[src/rtl/fwvip_wb_target_core.sv]
// fwvip_wb_target_core
//   Wishbone classic target front-end. Each WB cycle (tcyc&&tstb) becomes one
//   packed ready/valid request {adr,dat_w,we,sel}. The matching response
//   {dat_r,err} goes back to the bus as a one-cycle tack or terr with read data.
//   If the back-end does not answer within TIMEOUT cycles, the bus gets terr and
//   the late response is drained silently later. All outputs are registered.
// Ports
//   clock, reset           rising-edge clock, async active-high reset
//   tadr/tdat_w/twe/tsel   WB request inputs; tstb/tcyc WB strobe/cycle
//   tdat_r/tack/terr       WB response outputs
//   req_dat/req_valid/req_ready   RV request channel (out)
//   rsp_dat/rsp_valid/rsp_ready   RV response channel (in), rsp_dat[0] = err
module fwvip_wb_target_core #(
  parameter  int ADDR_WIDTH = 32,
  parameter  int DATA_WIDTH = 32,
  parameter  int TIMEOUT    = 16,
  localparam int SEL_W      = DATA_WIDTH / 8,
  localparam int REQ_W      = ADDR_WIDTH + DATA_WIDTH + 1 + SEL_W
) (
  input  logic                  clock,
  input  logic                  reset,
  input  logic [ADDR_WIDTH-1:0] tadr,
  input  logic [DATA_WIDTH-1:0] tdat_w,
  output logic [DATA_WIDTH-1:0] tdat_r,
  input  logic                  twe,
  input  logic                  tstb,
  input  logic [SEL_W-1:0]      tsel,
  output logic                  tack,
  output logic                  terr,
  input  logic                  tcyc,
  output logic [REQ_W-1:0]      req_dat,
  output logic                  req_valid,
  input  logic                  req_ready,
  input  logic [DATA_WIDTH:0]   rsp_dat,
  input  logic                  rsp_valid,
  output logic                  rsp_ready
);

  // TIMEOUT==0 disables the timeout; keep a 1-bit counter so widths stay legal.
  localparam int CW = (TIMEOUT > 0) ? $clog2(TIMEOUT + 1) : 1;
  localparam logic [CW-1:0] CNT_LAST = CW'((TIMEOUT > 0) ? TIMEOUT - 1 : 0);
  localparam logic [CW-1:0] CNT_MAX  = {CW{1'b1}};

  typedef enum logic [2:0] {S_IDLE, S_REQ, S_RSP, S_ACK, S_DRAIN} state_t;

  state_t                state_q, state_d;
  logic [CW-1:0]         cnt_q, cnt_d;
  logic                  tack_q, tack_d, terr_q, terr_d;
  logic                  req_valid_q, req_valid_d, rsp_ready_q, rsp_ready_d;
  logic [DATA_WIDTH-1:0] tdat_r_q, tdat_r_d;
  logic [REQ_W-1:0]      req_dat_q, req_dat_d;

  always_ff @(posedge clock or posedge reset) begin
    if (reset) begin
      state_q     <= S_IDLE;
      cnt_q       <= '0;
      tack_q      <= 1'b0;
      terr_q      <= 1'b0;
      req_valid_q <= 1'b0;
      rsp_ready_q <= 1'b0;
      tdat_r_q    <= '0;
      req_dat_q   <= '0;
    end else begin
      state_q     <= state_d;
      cnt_q       <= cnt_d;
      tack_q      <= tack_d;
      terr_q      <= terr_d;
      req_valid_q <= req_valid_d;
      rsp_ready_q <= rsp_ready_d;
      tdat_r_q    <= tdat_r_d;
      req_dat_q   <= req_dat_d;
    end
  end

  always_comb begin
    state_d     = state_q;
    cnt_d       = cnt_q;
    tack_d      = tack_q;
    terr_d      = terr_q;
    req_valid_d = req_valid_q;
    rsp_ready_d = rsp_ready_q;
    tdat_r_d    = tdat_r_q;
    req_dat_d   = req_dat_q;
    unique case (state_q)
      S_IDLE: begin
        if (tcyc && tstb) begin
          req_dat_d   = {tadr, tdat_w, twe, tsel};
          req_valid_d = 1'b1;
          state_d     = S_REQ;
        end
      end
      S_REQ: begin
        if (req_ready) begin
          req_valid_d = 1'b0;
          rsp_ready_d = 1'b1;
          cnt_d       = '0;
          // An abandoned cycle still owes us a response; drain it.
          state_d     = tcyc ? S_RSP : S_DRAIN;
        end
      end
      S_RSP: begin
        if (rsp_valid) begin
          tdat_r_d    = rsp_dat[DATA_WIDTH:1];
          tack_d      = ~rsp_dat[0];
          terr_d      = rsp_dat[0];
          rsp_ready_d = 1'b0;
          state_d     = S_ACK;
        end else if (!tcyc) begin
          state_d = S_DRAIN;
        end else if (TIMEOUT != 0 && cnt_q == CNT_LAST) begin
          // rsp_ready stays high so DRAIN can swallow the late response.
          terr_d  = 1'b1;
          state_d = S_DRAIN;
        end else if (cnt_q != CNT_MAX) begin
          cnt_d = cnt_q + CW'(1);
        end
      end
      S_ACK: begin
        tack_d  = 1'b0;
        terr_d  = 1'b0;
        state_d = S_IDLE;
      end
      S_DRAIN: begin
        terr_d = 1'b0;
        if (rsp_valid) begin
          rsp_ready_d = 1'b0;
          state_d     = S_IDLE;
        end
      end
      default: state_d = S_IDLE;
    endcase
  end

  assign tack      = tack_q;
  assign terr      = terr_q;
  assign req_valid = req_valid_q;
  assign rsp_ready = rsp_ready_q;
  assign tdat_r    = tdat_r_q;
  assign req_dat   = req_dat_q;

endmodule

[config.mk]
export PLATFORM = asap7
export DESIGN_NAME = fwvip_wb_target_core
export DESIGN_NICKNAME = d
export VERILOG_FILES = /design/src/rtl/fwvip_wb_target_core.sv
export SDC_FILE = /design/constraint.sdc
export NUM_CORES = 1
export LEC_CHECK = 0
export BUFFER_PORTS_ARGS = -buffer_cell BUFx2_ASAP7_75t_R
export CAP_MARGIN = 20
export CORE_MARGIN = 1
export CORE_UTILIZATION = 51
export CORNER = BC
export DETAILED_ROUTE_END_ITERATION = 16
export GPL_TIMING_DRIVEN = 1
export HOLD_SLACK_MARGIN = 5.0
export MAX_ROUTING_LAYER = M5
export PLACE_DENSITY = 0.83
export SYNTH_ARGS = -nofsm -noshare
export SYNTH_HDL_FRONTEND = slang
export SYNTH_SLANG_ARGS = --single-unit
[constraint.sdc]
# times in ps, capacitances in fF
create_clock -name clock -period 297 [get_ports clock]
set_input_delay 29.7 -clock clock [delete_from_list [all_inputs] [get_ports clock]]
set_output_delay 29.7 -clock clock [all_outputs]
set_load 2 [all_outputs]
==> results.yml, run 1 <==
status:
  run_status: "finished, final reports clean"
pwr:
  switching_component_of_the_power_mw: 1.15
  sequentialPowerShare: 0.323
  power_leakage_nw: 58.8
  ir_worst_vdd_uv: 7210
  combPwrFrac: 0.470
  total_power_mw: 3.47
  power.density_cell_area_nw_per_um2: 29100
  clockPowerShare: 0.206
  fraction_of_power_spent_switching_nets: 0.332
  intPower_mw: 2.32
sta:
  totalNegativeSetupSlack_ps: 0
  setup_violations: 0
  finalCriticalPeriod_ps: 232
  final-max-slew-violation-count: 0
  rsz0062_at_grt: "false"
  worstMarginPinSlew_ps: 190
  clock.fmax_ghz: 4.31
  period_share: 0.782
  setup_ws_ps: 64.7
  final_hold_viol_count: 0
  worst_slew_margin_rel: 0.405
  finClkSkew_ps: 6.37
grt:
  grtUsageTotal: 0.161
  first_global_vias: 6777
  global_route.overflow_total: 0
  grt_start_max_net_pins: 71
  first_pass_grt_wire_length_mm: 3.26
worst_setup_path:
  setup.worst_path.end_class: "flip-flop"
  worst-endpoint-required_ps: 341
  worstPathMaxFanout: 43
  worst_ep_arrival_time_ps: 276
  critPathKind: "reg -> reg"
  critPathLaunchType: "flip-flop"
job:
  cap_violations: 0
floorplan:
  die_width_um: 14.3
  floorplan.io_pins: 213
  die_h_um: 14.3
  core_area_um2: 148
  die_area_um2: 203
  rows: 45
  floorplan.initialDensity: 0.517
logic_synthesis:
  syn-instance-count: 516
  synth_seq_area_share: 0.559
  yosys_warnings: 1
  synth.ff_latch_count: 113
  post_synth_design_cell_area_um2: 76.6
  synth_flop_cell: "DFFASRHQNx1_ASAP7_75t_R"
  syn_avg_cell_area_um2: 0.148
  synthArstFlopShare: 1.00
  ys_types: 34
routing:
  wire_per_inst_um: 1.92
  routed_wl_mm: 2.24
  antenna_violating_nets_post_route: 0
  drt_pre_antenna_iters: 4
  first_iter_violations: 145
  vias_per_cell: 6.25
  drcViolationCount: 0
  vias: 7268
layout:
  fin_nets: 1170
  layout-area-overhead-vs-synth_pct: 55.4
  antenna_diode_instance_count: 0
  layout_commonest_cell: "BUFx2_ASAP7_75t_R"
  layout.cells.most_common_list: "BUFx2_ASAP7_75t_R (442), DFFASRHQNx1_ASAP7_75t_R (113), TIEHIx1_ASAP7_75t_R (113), INVx1_ASAP7_75t_R (111), OA21x2_ASAP7_75t_R (101)"
  layout-drive-gt1-share: 0.588
  n_fill_cell: 529
cts:
  cts_repair_resize_count: 0
  tritoncts: "done"
  numClockSinks: 113
  cts.reportedPaths.clkPinSlew_ps: 11
  ctsHtreeMaxLevel: 4
  insertion_delay_ps: 63
  tritoncts.num_buffers: 17
  clock_tree.root_cell: "BUFx4_ASAP7_75t_R"
  cts-root-to-sink-buffers: 2
placed_design:
  detailedPlace.worstSlack_ps: 74.7
  gp_congestion: 0.658
  place.port_buffers: 212
  hpwlAfterDp_mm: 1.30
min_path:
  worstHoldPathType: "in -> reg"
==> worst paths after layout <==
| kind | cells after the start | from | slack [ps] | to |
|---|---|---|---|---|
| setup / recovery | 4 | state_q[2] | 65 | req_dat[27] |
| setup reg to reg | 4 | state_q[2] | 65 | req_dat[27] |
| hold / removal | 4 | tadr[4] | 8 | req_dat[41] |
| max in group asynchronous | 4 | reset | 193 | tdat_r[27] |
| min in group asynchronous | 3 | reset | 10 | tack |
| hold reg to reg | 1 | cnt_q[3] | 40 | cnt_q[3] |
==> synth_stat cells, types with 3 or more instances <==
| cell type | count | area share |
|---|---|---|
| AND2x2_ASAP7_75t_R | 3 | 0.0034 |
| AND3x1_ASAP7_75t_R | 6 | 0.0069 |
| AO21x1_ASAP7_75t_R | 76 | 0.087 |
| BUFx2_ASAP7_75t_R | 16 | 0.015 |
| BUFx6f_ASAP7_75t_R | 14 | 0.027 |
| DFFASRHQNx1_ASAP7_75t_R | 113 | 0.56 |
| INVx1_ASAP7_75t_R | 112 | 0.064 |
| NAND2x1_ASAP7_75t_R | 3 | 0.0034 |
| NAND2x2_ASAP7_75t_R | 3 | 0.0057 |
| NOR2x1_ASAP7_75t_R | 4 | 0.0046 |
| OA21x2_ASAP7_75t_R | 101 | 0.13 |
| OR2x2_ASAP7_75t_R | 33 | 0.038 |
| OR4x1_ASAP7_75t_R | 3 | 0.0040 |
==> flip-flops by register name, summed over array words and instances, names as in the netlist <==
signal and flops:
cnt_q 5, req_dat 69, req_valid 1, rsp_ready 1, state_q 3, tack 1
tdat_r 32, terr 1
==> power groups by stage <==
stage | sequential [mW] | clock [mW] | combinational, mW
2_1_floorplan | 1.11 | 0 | 1.16
3_3_place_gp | 1.12 | 0 | 1.50
3_5_place_dp | 1.12 | 0 | 1.52
4_1_cts | 1.11 | 0.715 | 1.58
5_1_grt | 1.13 | 0.740 | 1.69
6_report | 1.12 | 0.716 | 1.63
==> critical path, stage by stage, from the launching register on <==
cell and delay (ps):
DFFASRHQNx1_ASAP7_75t_R 69, AND2x4_ASAP7_75t_R 37, BUFx3_ASAP7_75t_R 45, AO21x1_ASAP7_75t_R 22, OA21x2_ASAP7_75t_R 17
==> what timing repair did <==
item                       CTS  global route
hold endpoints to repair   114            49
setup endpoints to repair    0             0
setup buffers                0             0
hold buffers               179            49
==> stage by stage <==
step | hold WS [ps] | cells | utilization | instance area (µm²)
2_1_floorplan | 24.1 | 628 | - | 81.5
3_3_place_gp | 38.6 | 905 | 0.654 | 97.0
3_5_place_dp | 38.8 | 905 | 0.654 | 97.0
4_1_cts | 5.09 | 1114 | 0.779 | 115
5_1_grt | 5.01 | 1163 | 0.803 | 119
6_report | 7.58 | 1163 | 0.803 | 119
==> per-layer routing <==
| layer | up-vias | wire length (µm) | share of wire | global-route usage |
|---|---|---|---|---|
| M1 | 2611 | - | - | - |
| M2 | 3774 | 713 | 0.32 | 0.265 |
| M3 | 746 | 1130 | 0.51 | 0.249 |
| M4 | 137 | 286 | 0.13 | 0.0463 |
| M5 | 0 | 104 | 0.047 | 0.0476 |
| M6 | 0 | 0 | 0 | - |
| M7 | - | 0 | 0 | - |
==> area by class of cell <==
cell class / instances / area [µm²] / area share
inverters: 115 / 5.10 / 0.0429
well taps: 90 / 2.62 / 0.0220
tie cells: 113 / 4.94 / 0.0415
repair buffers: 448 / 33.0 / 0.277
flip-flops and latches: 113 / 42.8 / 0.360
multi-input cells: 254 / 25.1 / 0.211
clock inverters: 2 / 0.146 / 0.00122
clock buffers: 28 / 5.26 / 0.0442
==> kinds of logic after synthesis <==
family,synth area share
AOI/OAI and AO/OA,0.248
buffers and inverters,0.112
DFF,0.559
and+or+nand+nor,0.0777
xor gates and xnor gates,0.00209
other,0.000571
No activity file was read; power rests on OpenSTA's default activity.
==> inputs of run 2 (changes only) <==
Settings changed: ABC_AREA set to 1, CORE_UTILIZATION 51 to 47, PLACE_DENSITY 0.83 to 0.81.
Clock period 297 ps to 200 ps, I/O delays scaled along.
==> results.yml, run 2 <==
floorplan:
  core_area_um2: 163
  rows: 47
  die_area_um2: 222
  floorplan.io_pins: 213
  floorplan.initialDensity: 0.479
  die_h_um: 14.9
  die_width_um: 14.9
layout:
  instances_no_fill: 1283
  fin_util: 0.785
  layout_commonest_cell: "BUFx2_ASAP7_75t_R"
  largest_reg_flops: 69
  multiInputGateArea_um2: 26.2
  layout-area-overhead-vs-synth_pct: 64.0
  n_fill_cell: 607
  register_area_um2: 42.8
  layout.cells.most_common_list: "BUFx2_ASAP7_75t_R (516), INVx1_ASAP7_75t_R (118), DFFASRHQNx1_ASAP7_75t_R (113), TIEHIx1_ASAP7_75t_R (113), AND3x1_ASAP7_75t_R (102)"
  fin_nets: 1284
  antenna_diode_instance_count: 0
  layout-drive-gt1-share: 0.508
worst_setup_path:
  rr_endpoint: "req_dat[40]"
  critical_path.n_buffers_inverters: 4
  crit_cells: 7
  critPathLaunchType: "flip-flop"
  critPathKind: "reg -> reg"
  timing.reg2reg.worst_path_depth: 7
  worst-endpoint-required_ps: 254
  worst_ep_arrival_time_ps: 263
  crit_end: "req_dat[40]"
  r2r_slack_ps: -9
  setup.worst_path.end_class: "flip-flop"
  worstPathMaxFanout: 69
  slowest_stage: "DFFASRHQNx1_ASAP7_75t_R"
  cp_slowest_stage_delay_ps: 42
  critical_path.top_delay_family: "buffers and inverters"
  worst_r2r_startpoint: "state_q[0]"
  cp_cell_sequence: "BUFx6f -> NAND3x2 -> INVx3 -> BUFx24 -> AND3x1 -> BUFx2 -> AO21x1"
  setup.worst_path.start: "state_q[0]"
routing:
  vias_per_cell: 6.17
  routed-wl-m4_um: 329
  m3WireLength_mm: 1.27
  antenna_violating_nets_post_route: 0
  first_iter_violations: 195
  wire_per_inst_um: 1.93
  routed_wl_mm: 2.48
  detail_route.wirelength.m2_um: 727
  drt_pre_antenna_iters: 4
  drcViolationCount: 0
  vias: 7913
placed_design:
  dp.cells: 948
  hpwlAfterDp_mm: 1.39
  place.port_buffers: 212
  gp_congestion: 0.642
sta:
  totalNegativeSetupSlack_ps: -117
  finClkSkew_ps: 3.11
  finalCriticalPeriod_ps: 209
  clock.fmax_ghz: 4.78
  setup_ws_ps: -9.13
  period_share: 1.05
  setup_violations: 26
  worst_slew_margin_rel: 0.667
  worstMarginPinSlew_ps: 106
  final_hold_viol_count: 0
  final-max-slew-violation-count: 0
grt:
  grt_start_max_net_pins: 70
  top_usage_layer: "M2"
  grtUsagem3: 0.250
  grtUsageTotal: 0.160
  first_pass_grt_wire_length_mm: 3.52
  first_global_vias: 6977
  grt.m2_usage: 0.262
  global_route.overflow_total: 0
  fraction_of_m4_tracks_used_by_global_routing: 0.0448
logic_synthesis:
  synth.top_cells.by_area: "DFFASRHQNx1_ASAP7_75t_R (55%), AND3x1_ASAP7_75t_R (11%), AO21x1_ASAP7_75t_R (11%), INVx1_ASAP7_75t_R (6.7%), BUFx2_ASAP7_75t_R (2.2%)"
  ys_types: 27
  synth.largest_area_cell: "DFFASRHQNx1_ASAP7_75t_R"
  synthDominantCellAreaShare: 0.548
  synth_seq_area_share: 0.548
  synthArstFlopShare: 1.00
  library_cell_with_the_highest_instance_count_after_synthesis: "INVx1_ASAP7_75t_R"
  syn_avg_cell_area_um2: 0.143
  yosys_warnings: 1
  synthTopCellsByCount: "INVx1_ASAP7_75t_R (119), DFFASRHQNx1_ASAP7_75t_R (113), AND3x1_ASAP7_75t_R (102), AO21x1_ASAP7_75t_R (97), BUFx2_ASAP7_75t_R (24)"
  syn-instance-count: 545
  synth.ff_latch_count: 113
  post_synth_design_cell_area_um2: 78.1
  synth_flop_cell: "DFFASRHQNx1_ASAP7_75t_R"
pwr:
  sequentialPowerShare: 0.305
  power_leakage_nw: 64.7
  switching_component_of_the_power_mw: 1.87
  power.density_cell_area_nw_per_um2: 39900
  ir_worst_vdd_uv: 10900
  clockPowerShare: 0.215
  combPwrFrac: 0.480
  intPower_mw: 3.25
  fraction_of_power_spent_switching_nets: 0.365
cts:
  ctsHtreeMaxLevel: 4
  clock_tree.root_cell: "BUFx4_ASAP7_75t_R"
  tritoncts.num_buffers: 17
  insertion_delay_ps: 61
  cts-root-to-sink-buffers: 2
  cts.reportedPaths.clkPinSlew_ps: 11
  numClockSinks: 113
  tritoncts: "done"
status:
  failed_checks: "negative setup slack"
  run_status: "finished, violations left"
job:
  cap_violations: 0
min_path:
  worstHoldPathType: "in -> reg"
-- run 2: cell types whose count changed after synthesis, moves of 5 or more --
| cell | previous run | this run |
|---|---|---|
| AOI21x1_ASAP7_75t_R | 2 | 9 |
| OA21x2_ASAP7_75t_R | 101 | 4 |
| OR2x2_ASAP7_75t_R | 33 | 0 |
| BUFx2_ASAP7_75t_R | 16 | 24 |
| OAI21x1_ASAP7_75t_R | 2 | 7 |
| AO21x1_ASAP7_75t_R | 76 | 97 |
| NAND2x1_ASAP7_75t_R | 3 | 10 |
| BUFx6f_ASAP7_75t_R | 14 | 8 |
| AND3x1_ASAP7_75t_R | 6 | 102 |
| NOR3x1_ASAP7_75t_R | 0 | 5 |
| INVx1_ASAP7_75t_R | 112 | 119 |
| AO21x2_ASAP7_75t_R | 0 | 10 |
-- run 2: routing by layer --
metal / up-vias / part of all wire
M7: - / 0
M5: 0 / 0.063
M6: 0 / 0
M2: 4076 / 0.29
M4: 159 / 0.13
M1: 2872 / -
M3: 806 / 0.51
-- run 2: area by class of cell --
class                   instances  area share
well taps                      94      0.0214
clock buffers                  27      0.0406
multi-input cells             271       0.204
inverters                     125      0.0442
flip-flops and latches        113       0.334
clock inverters                 5     0.00330
repair buffers                535       0.313
tie cells                     113      0.0386
-- run 2: kinds of logic after synthesis --
logic type | count (synthesis) | share of synthesized area
AND/OR/NAND/NOR | 143 | 0.182
flip-flops | 113 | 0.548
other | 1 | 0.000560
buffers and inverters | 160 | 0.116
AO/OA/AOI/OAI | 127 | 0.151
XOR/XNOR | 1 | 0.00205
-- run 2: per-stage QoR --
stage | setup WS, ps | instance area (µm²) | total power, mW | hold WS (ps)
3_5_place_dp | 10.0 | 100 | 3.78 | 39.7
3_3_place_gp | 12.6 | 100 | 3.75 | 40.1
5_1_grt | -14.3 | 128 | 5.26 | 4.47
6_report | -9.13 | 128 | 5.12 | 6.90
2_1_floorplan | 30.4 | 83.0 | 3.16 | 26.8
4_1_cts | 7.67 | 120 | 4.99 | -19.4
-- run 2: worst min-delay path by stage --
stage                     slack [ps]   startpoint     endpoint  cells past startpoint
after floorplan                   27   rsp_dat[0]         tack                      2
after global placement            40         tack         tack                      1
after detailed placement          40         tack         tack                      1
after CTS                        -19   tdat_w[21]  req_dat[26]                      3
after global routing               4    tdat_w[9]  req_dat[14]                      5
final                              7  rsp_dat[11]   tdat_r[10]                      5
-- run 2: what timing repair did --
action / CTS / global route
endpoints found under the setup margin: 0 / 64
hold buffers: 198 / 104
endpoints found under the hold margin: 134 / 44
setup buffers: 0 / 1
resized for setup: 0 / 3
-- run 2: power groups by stage --
stage / Combinational, mW / Clock [mW] / Sequential [mW]
floorplan: 1.61 / 0 / 1.55
global placement: 2.19 / 0 / 1.56
detailed placement: 2.21 / 0 / 1.57
CTS: 2.33 / 1.10 / 1.55
global route: 2.55 / 1.14 / 1.58
finish: 2.45 / 1.10 / 1.56
-- run 2: worst register-to-register path, stage delays in order (launching register included) --
cell and delay, ps:
DFFASRHQNx1_ASAP7_75t_R 42, BUFx6f_ASAP7_75t_R 19, NAND3x2_ASAP7_75t_R 18, INVx3_ASAP7_75t_R 11
BUFx24_ASAP7_75t_R 24, AND3x1_ASAP7_75t_R 57, BUFx2_ASAP7_75t_R 15, AO21x1_ASAP7_75t_R 18
==> inputs of run 3 (changes only) <==
Settings changed: CORE_UTILIZATION 47 to 56, PLACE_DENSITY 0.81 to 0.9.
Clock period 200 ps to 250 ps, I/O delays scaled along.
==> results.yml, run 3 (synthesized netlist as in run 2, its figures left out) <==
status:
  run_status: "finished, final reports clean"
layout:
  n_fill_cell: 424
  layout.cells.most_common_list: "BUFx2_ASAP7_75t_R (434), INVx1_ASAP7_75t_R (118), DFFASRHQNx1_ASAP7_75t_R (113), TIEHIx1_ASAP7_75t_R (113), AND3x1_ASAP7_75t_R (102)"
  layout_commonest_cell: "BUFx2_ASAP7_75t_R"
  multiInputGateArea_um2: 26.2
  layout-drive-gt1-share: 0.465
  antenna_diode_instance_count: 0
  instances_no_fill: 1179
  fin_nets: 1189
  layout-area-overhead-vs-synth_pct: 53.9
  largest_reg_flops: 69
  register_area_um2: 42.8
routing:
  drt_pre_antenna_iters: 4
  drcViolationCount: 0
  vias: 7741
  routed_wl_mm: 2.43
  vias_per_cell: 6.57
  first_iter_violations: 287
  antenna_violating_nets_post_route: 0
  wire_per_inst_um: 2.06
worst_setup_path:
  worst_ep_arrival_time_ps: 274
  rr_endpoint: "req_dat[65]"
  worst_r2r_startpoint: "state_q[0]"
  r2r_slack_ps: 20
  critPathKind: "reg -> reg"
  timing.reg2reg.worst_path_depth: 5
  setup.worst_path.end_class: "flip-flop"
  worstPathMaxFanout: 70
  worst-endpoint-required_ps: 295
  critPathLaunchType: "flip-flop"
pwr:
  switching_component_of_the_power_mw: 1.46
  intPower_mw: 2.51
  sequentialPowerShare: 0.318
  combPwrFrac: 0.464
  ir_worst_vdd_uv: 15000
  power_leakage_nw: 57.8
  total_power_mw: 3.97
  clockPowerShare: 0.218
  fraction_of_power_spent_switching_nets: 0.368
  power.density_cell_area_nw_per_um2: 33000
grt:
  grt.m2_usage: 0.318
  top_usage_layer: "M2"
  grtUsageTotal: 0.196
  grtUsagem3: 0.312
  fraction_of_m4_tracks_used_by_global_routing: 0.0495
  first_pass_grt_wire_length_mm: 3.64
  global_route.overflow_total: 0
  grt_start_max_net_pins: 71
  first_global_vias: 7085
cts:
  clock_tree.root_cell: "BUFx4_ASAP7_75t_R"
  cts_repair_resize_count: 0
  tritoncts.num_buffers: 17
  ctsHtreeMaxLevel: 4
  cts.reportedPaths.clkPinSlew_ps: 10
  tritoncts: "done"
  numClockSinks: 113
  postCtsSetupRepairBufs: 0
  cts-root-to-sink-buffers: 2
  insertion_delay_ps: 60
placed_design:
  hpwlAfterDp_mm: 1.30
  place.port_buffers: 212
  gp_congestion: 0.620
  dp.cells: 930
sta:
  period_share: 0.919
  setup_violations: 0
  worstMarginPinSlew_ps: 157
  worst_slew_margin_rel: 0.510
  totalNegativeSetupSlack_ps: 0
  clock.fmax_ghz: 4.35
  finalCriticalPeriod_ps: 230
  final-max-slew-violation-count: 0
  final_hold_viol_count: 0
  finClkSkew_ps: 2.98
  rsz0062_at_grt: "false"
  timing.hold.ws_ps: 7.62
min_path:
  worst_hold_startpoint: "tcyc"
  whs_path_depth: 5
  min_to: "state_q[2]"
  worstHoldPathType: "in -> reg"
floorplan:
  die_area_um2: 191
  die_h_um: 13.8
  rows: 43
  floorplan.initialDensity: 0.571
  core_area_um2: 137
  die_width_um: 13.8
  floorplan.io_pins: 213
job:
  cap_violations: 0
## run 3: changes by cell type in the layout (fill, tap and decap cells not counted)
cell | before | now
BUFx2_ASAP7_75t_R | 516 | 434
BUFx3_ASAP7_75t_R | 12 | 4
BUFx8_ASAP7_75t_R | 3 | 6
INVx4_ASAP7_75t_R | 4 | 1
BUFx12_ASAP7_75t_R | 5 | 3
BUFx24_ASAP7_75t_R | 1 | 0
BUFx4f_ASAP7_75t_R | 1 | 0
BUFx6f_ASAP7_75t_R | 7 | 6
INVx3_ASAP7_75t_R | 4 | 3
## run 3: cell type report
class	instances	share of cell area
clock buffers	30	0.0450
clock inverters	1	0.000849
inverters	125	0.0469
multi-input cells	271	0.218
flip-flops and latches	113	0.356
well taps	86	0.0209
tie cells	113	0.0411
repair buffers	440	0.271
## run 3: how the worst max path moves through the flow
stage,to,depth (start not counted),slack (ps),from
after floorplan,cnt_q[0],1,16,reset
after global placement,tdat_r[9],5,42,state_q[0]
after detailed placement,tdat_r[9],5,39,state_q[0]
after CTS,tdat_r[14],5,35,state_q[0]
final,req_dat[65],5,20,state_q[0]
after global routing,tdat_r[14],5,25,state_q[0]
## run 3: what timing repair did
| item | in CTS | in global routing |
|---|---|---|
| hold buffers | 193 | 25 |
| setup endpoints to repair | 0 | 0 |
| hold endpoints to repair | 125 | 17 |
## run 3: critical path: stages, from the launching register on
cell                     delay, ps
DFFASRHQNx1_ASAP7_75t_R         66
NAND3x2_ASAP7_75t_R             30
INVx3_ASAP7_75t_R               11
NAND2x2_ASAP7_75t_R              9
BUFx6f_ASAP7_75t_R              21
AO21x1_ASAP7_75t_R              28
## run 3: power groups by stage
stage / Clock, mW / Combinational, mW / Sequential [mW]
after floorplan: 0 / 1.29 / 1.24
after global placement: 0 / 1.69 / 1.26
after detailed placement: 0 / 1.70 / 1.26
after CTS: 0.863 / 1.78 / 1.25
after global routing: 0.893 / 1.90 / 1.27
final: 0.865 / 1.84 / 1.26
## run 3: per-stage QoR
stage / util / area (µm²) / worst slack (ps)
6_report: 0.879 / 120 / 20.2
5_1_grt: 0.879 / 120 / 25.2
4_1_cts: 0.866 / 118 / 35.0
3_5_place_dp: 0.723 / 98.8 / 38.6
3_3_place_gp: 0.723 / 98.8 / 42.4
2_1_floorplan: - / 83.0 / 16.1
## run 3: routing by layer
metal,vias to the layer above,share of wire,wire [µm]
M1,2682,-,-
M7,-,0,0
M6,0,0,0
M5,0,0.054,130
M4,155,0.16,388
M3,942,0.51,1230
M2,3962,0.28,681
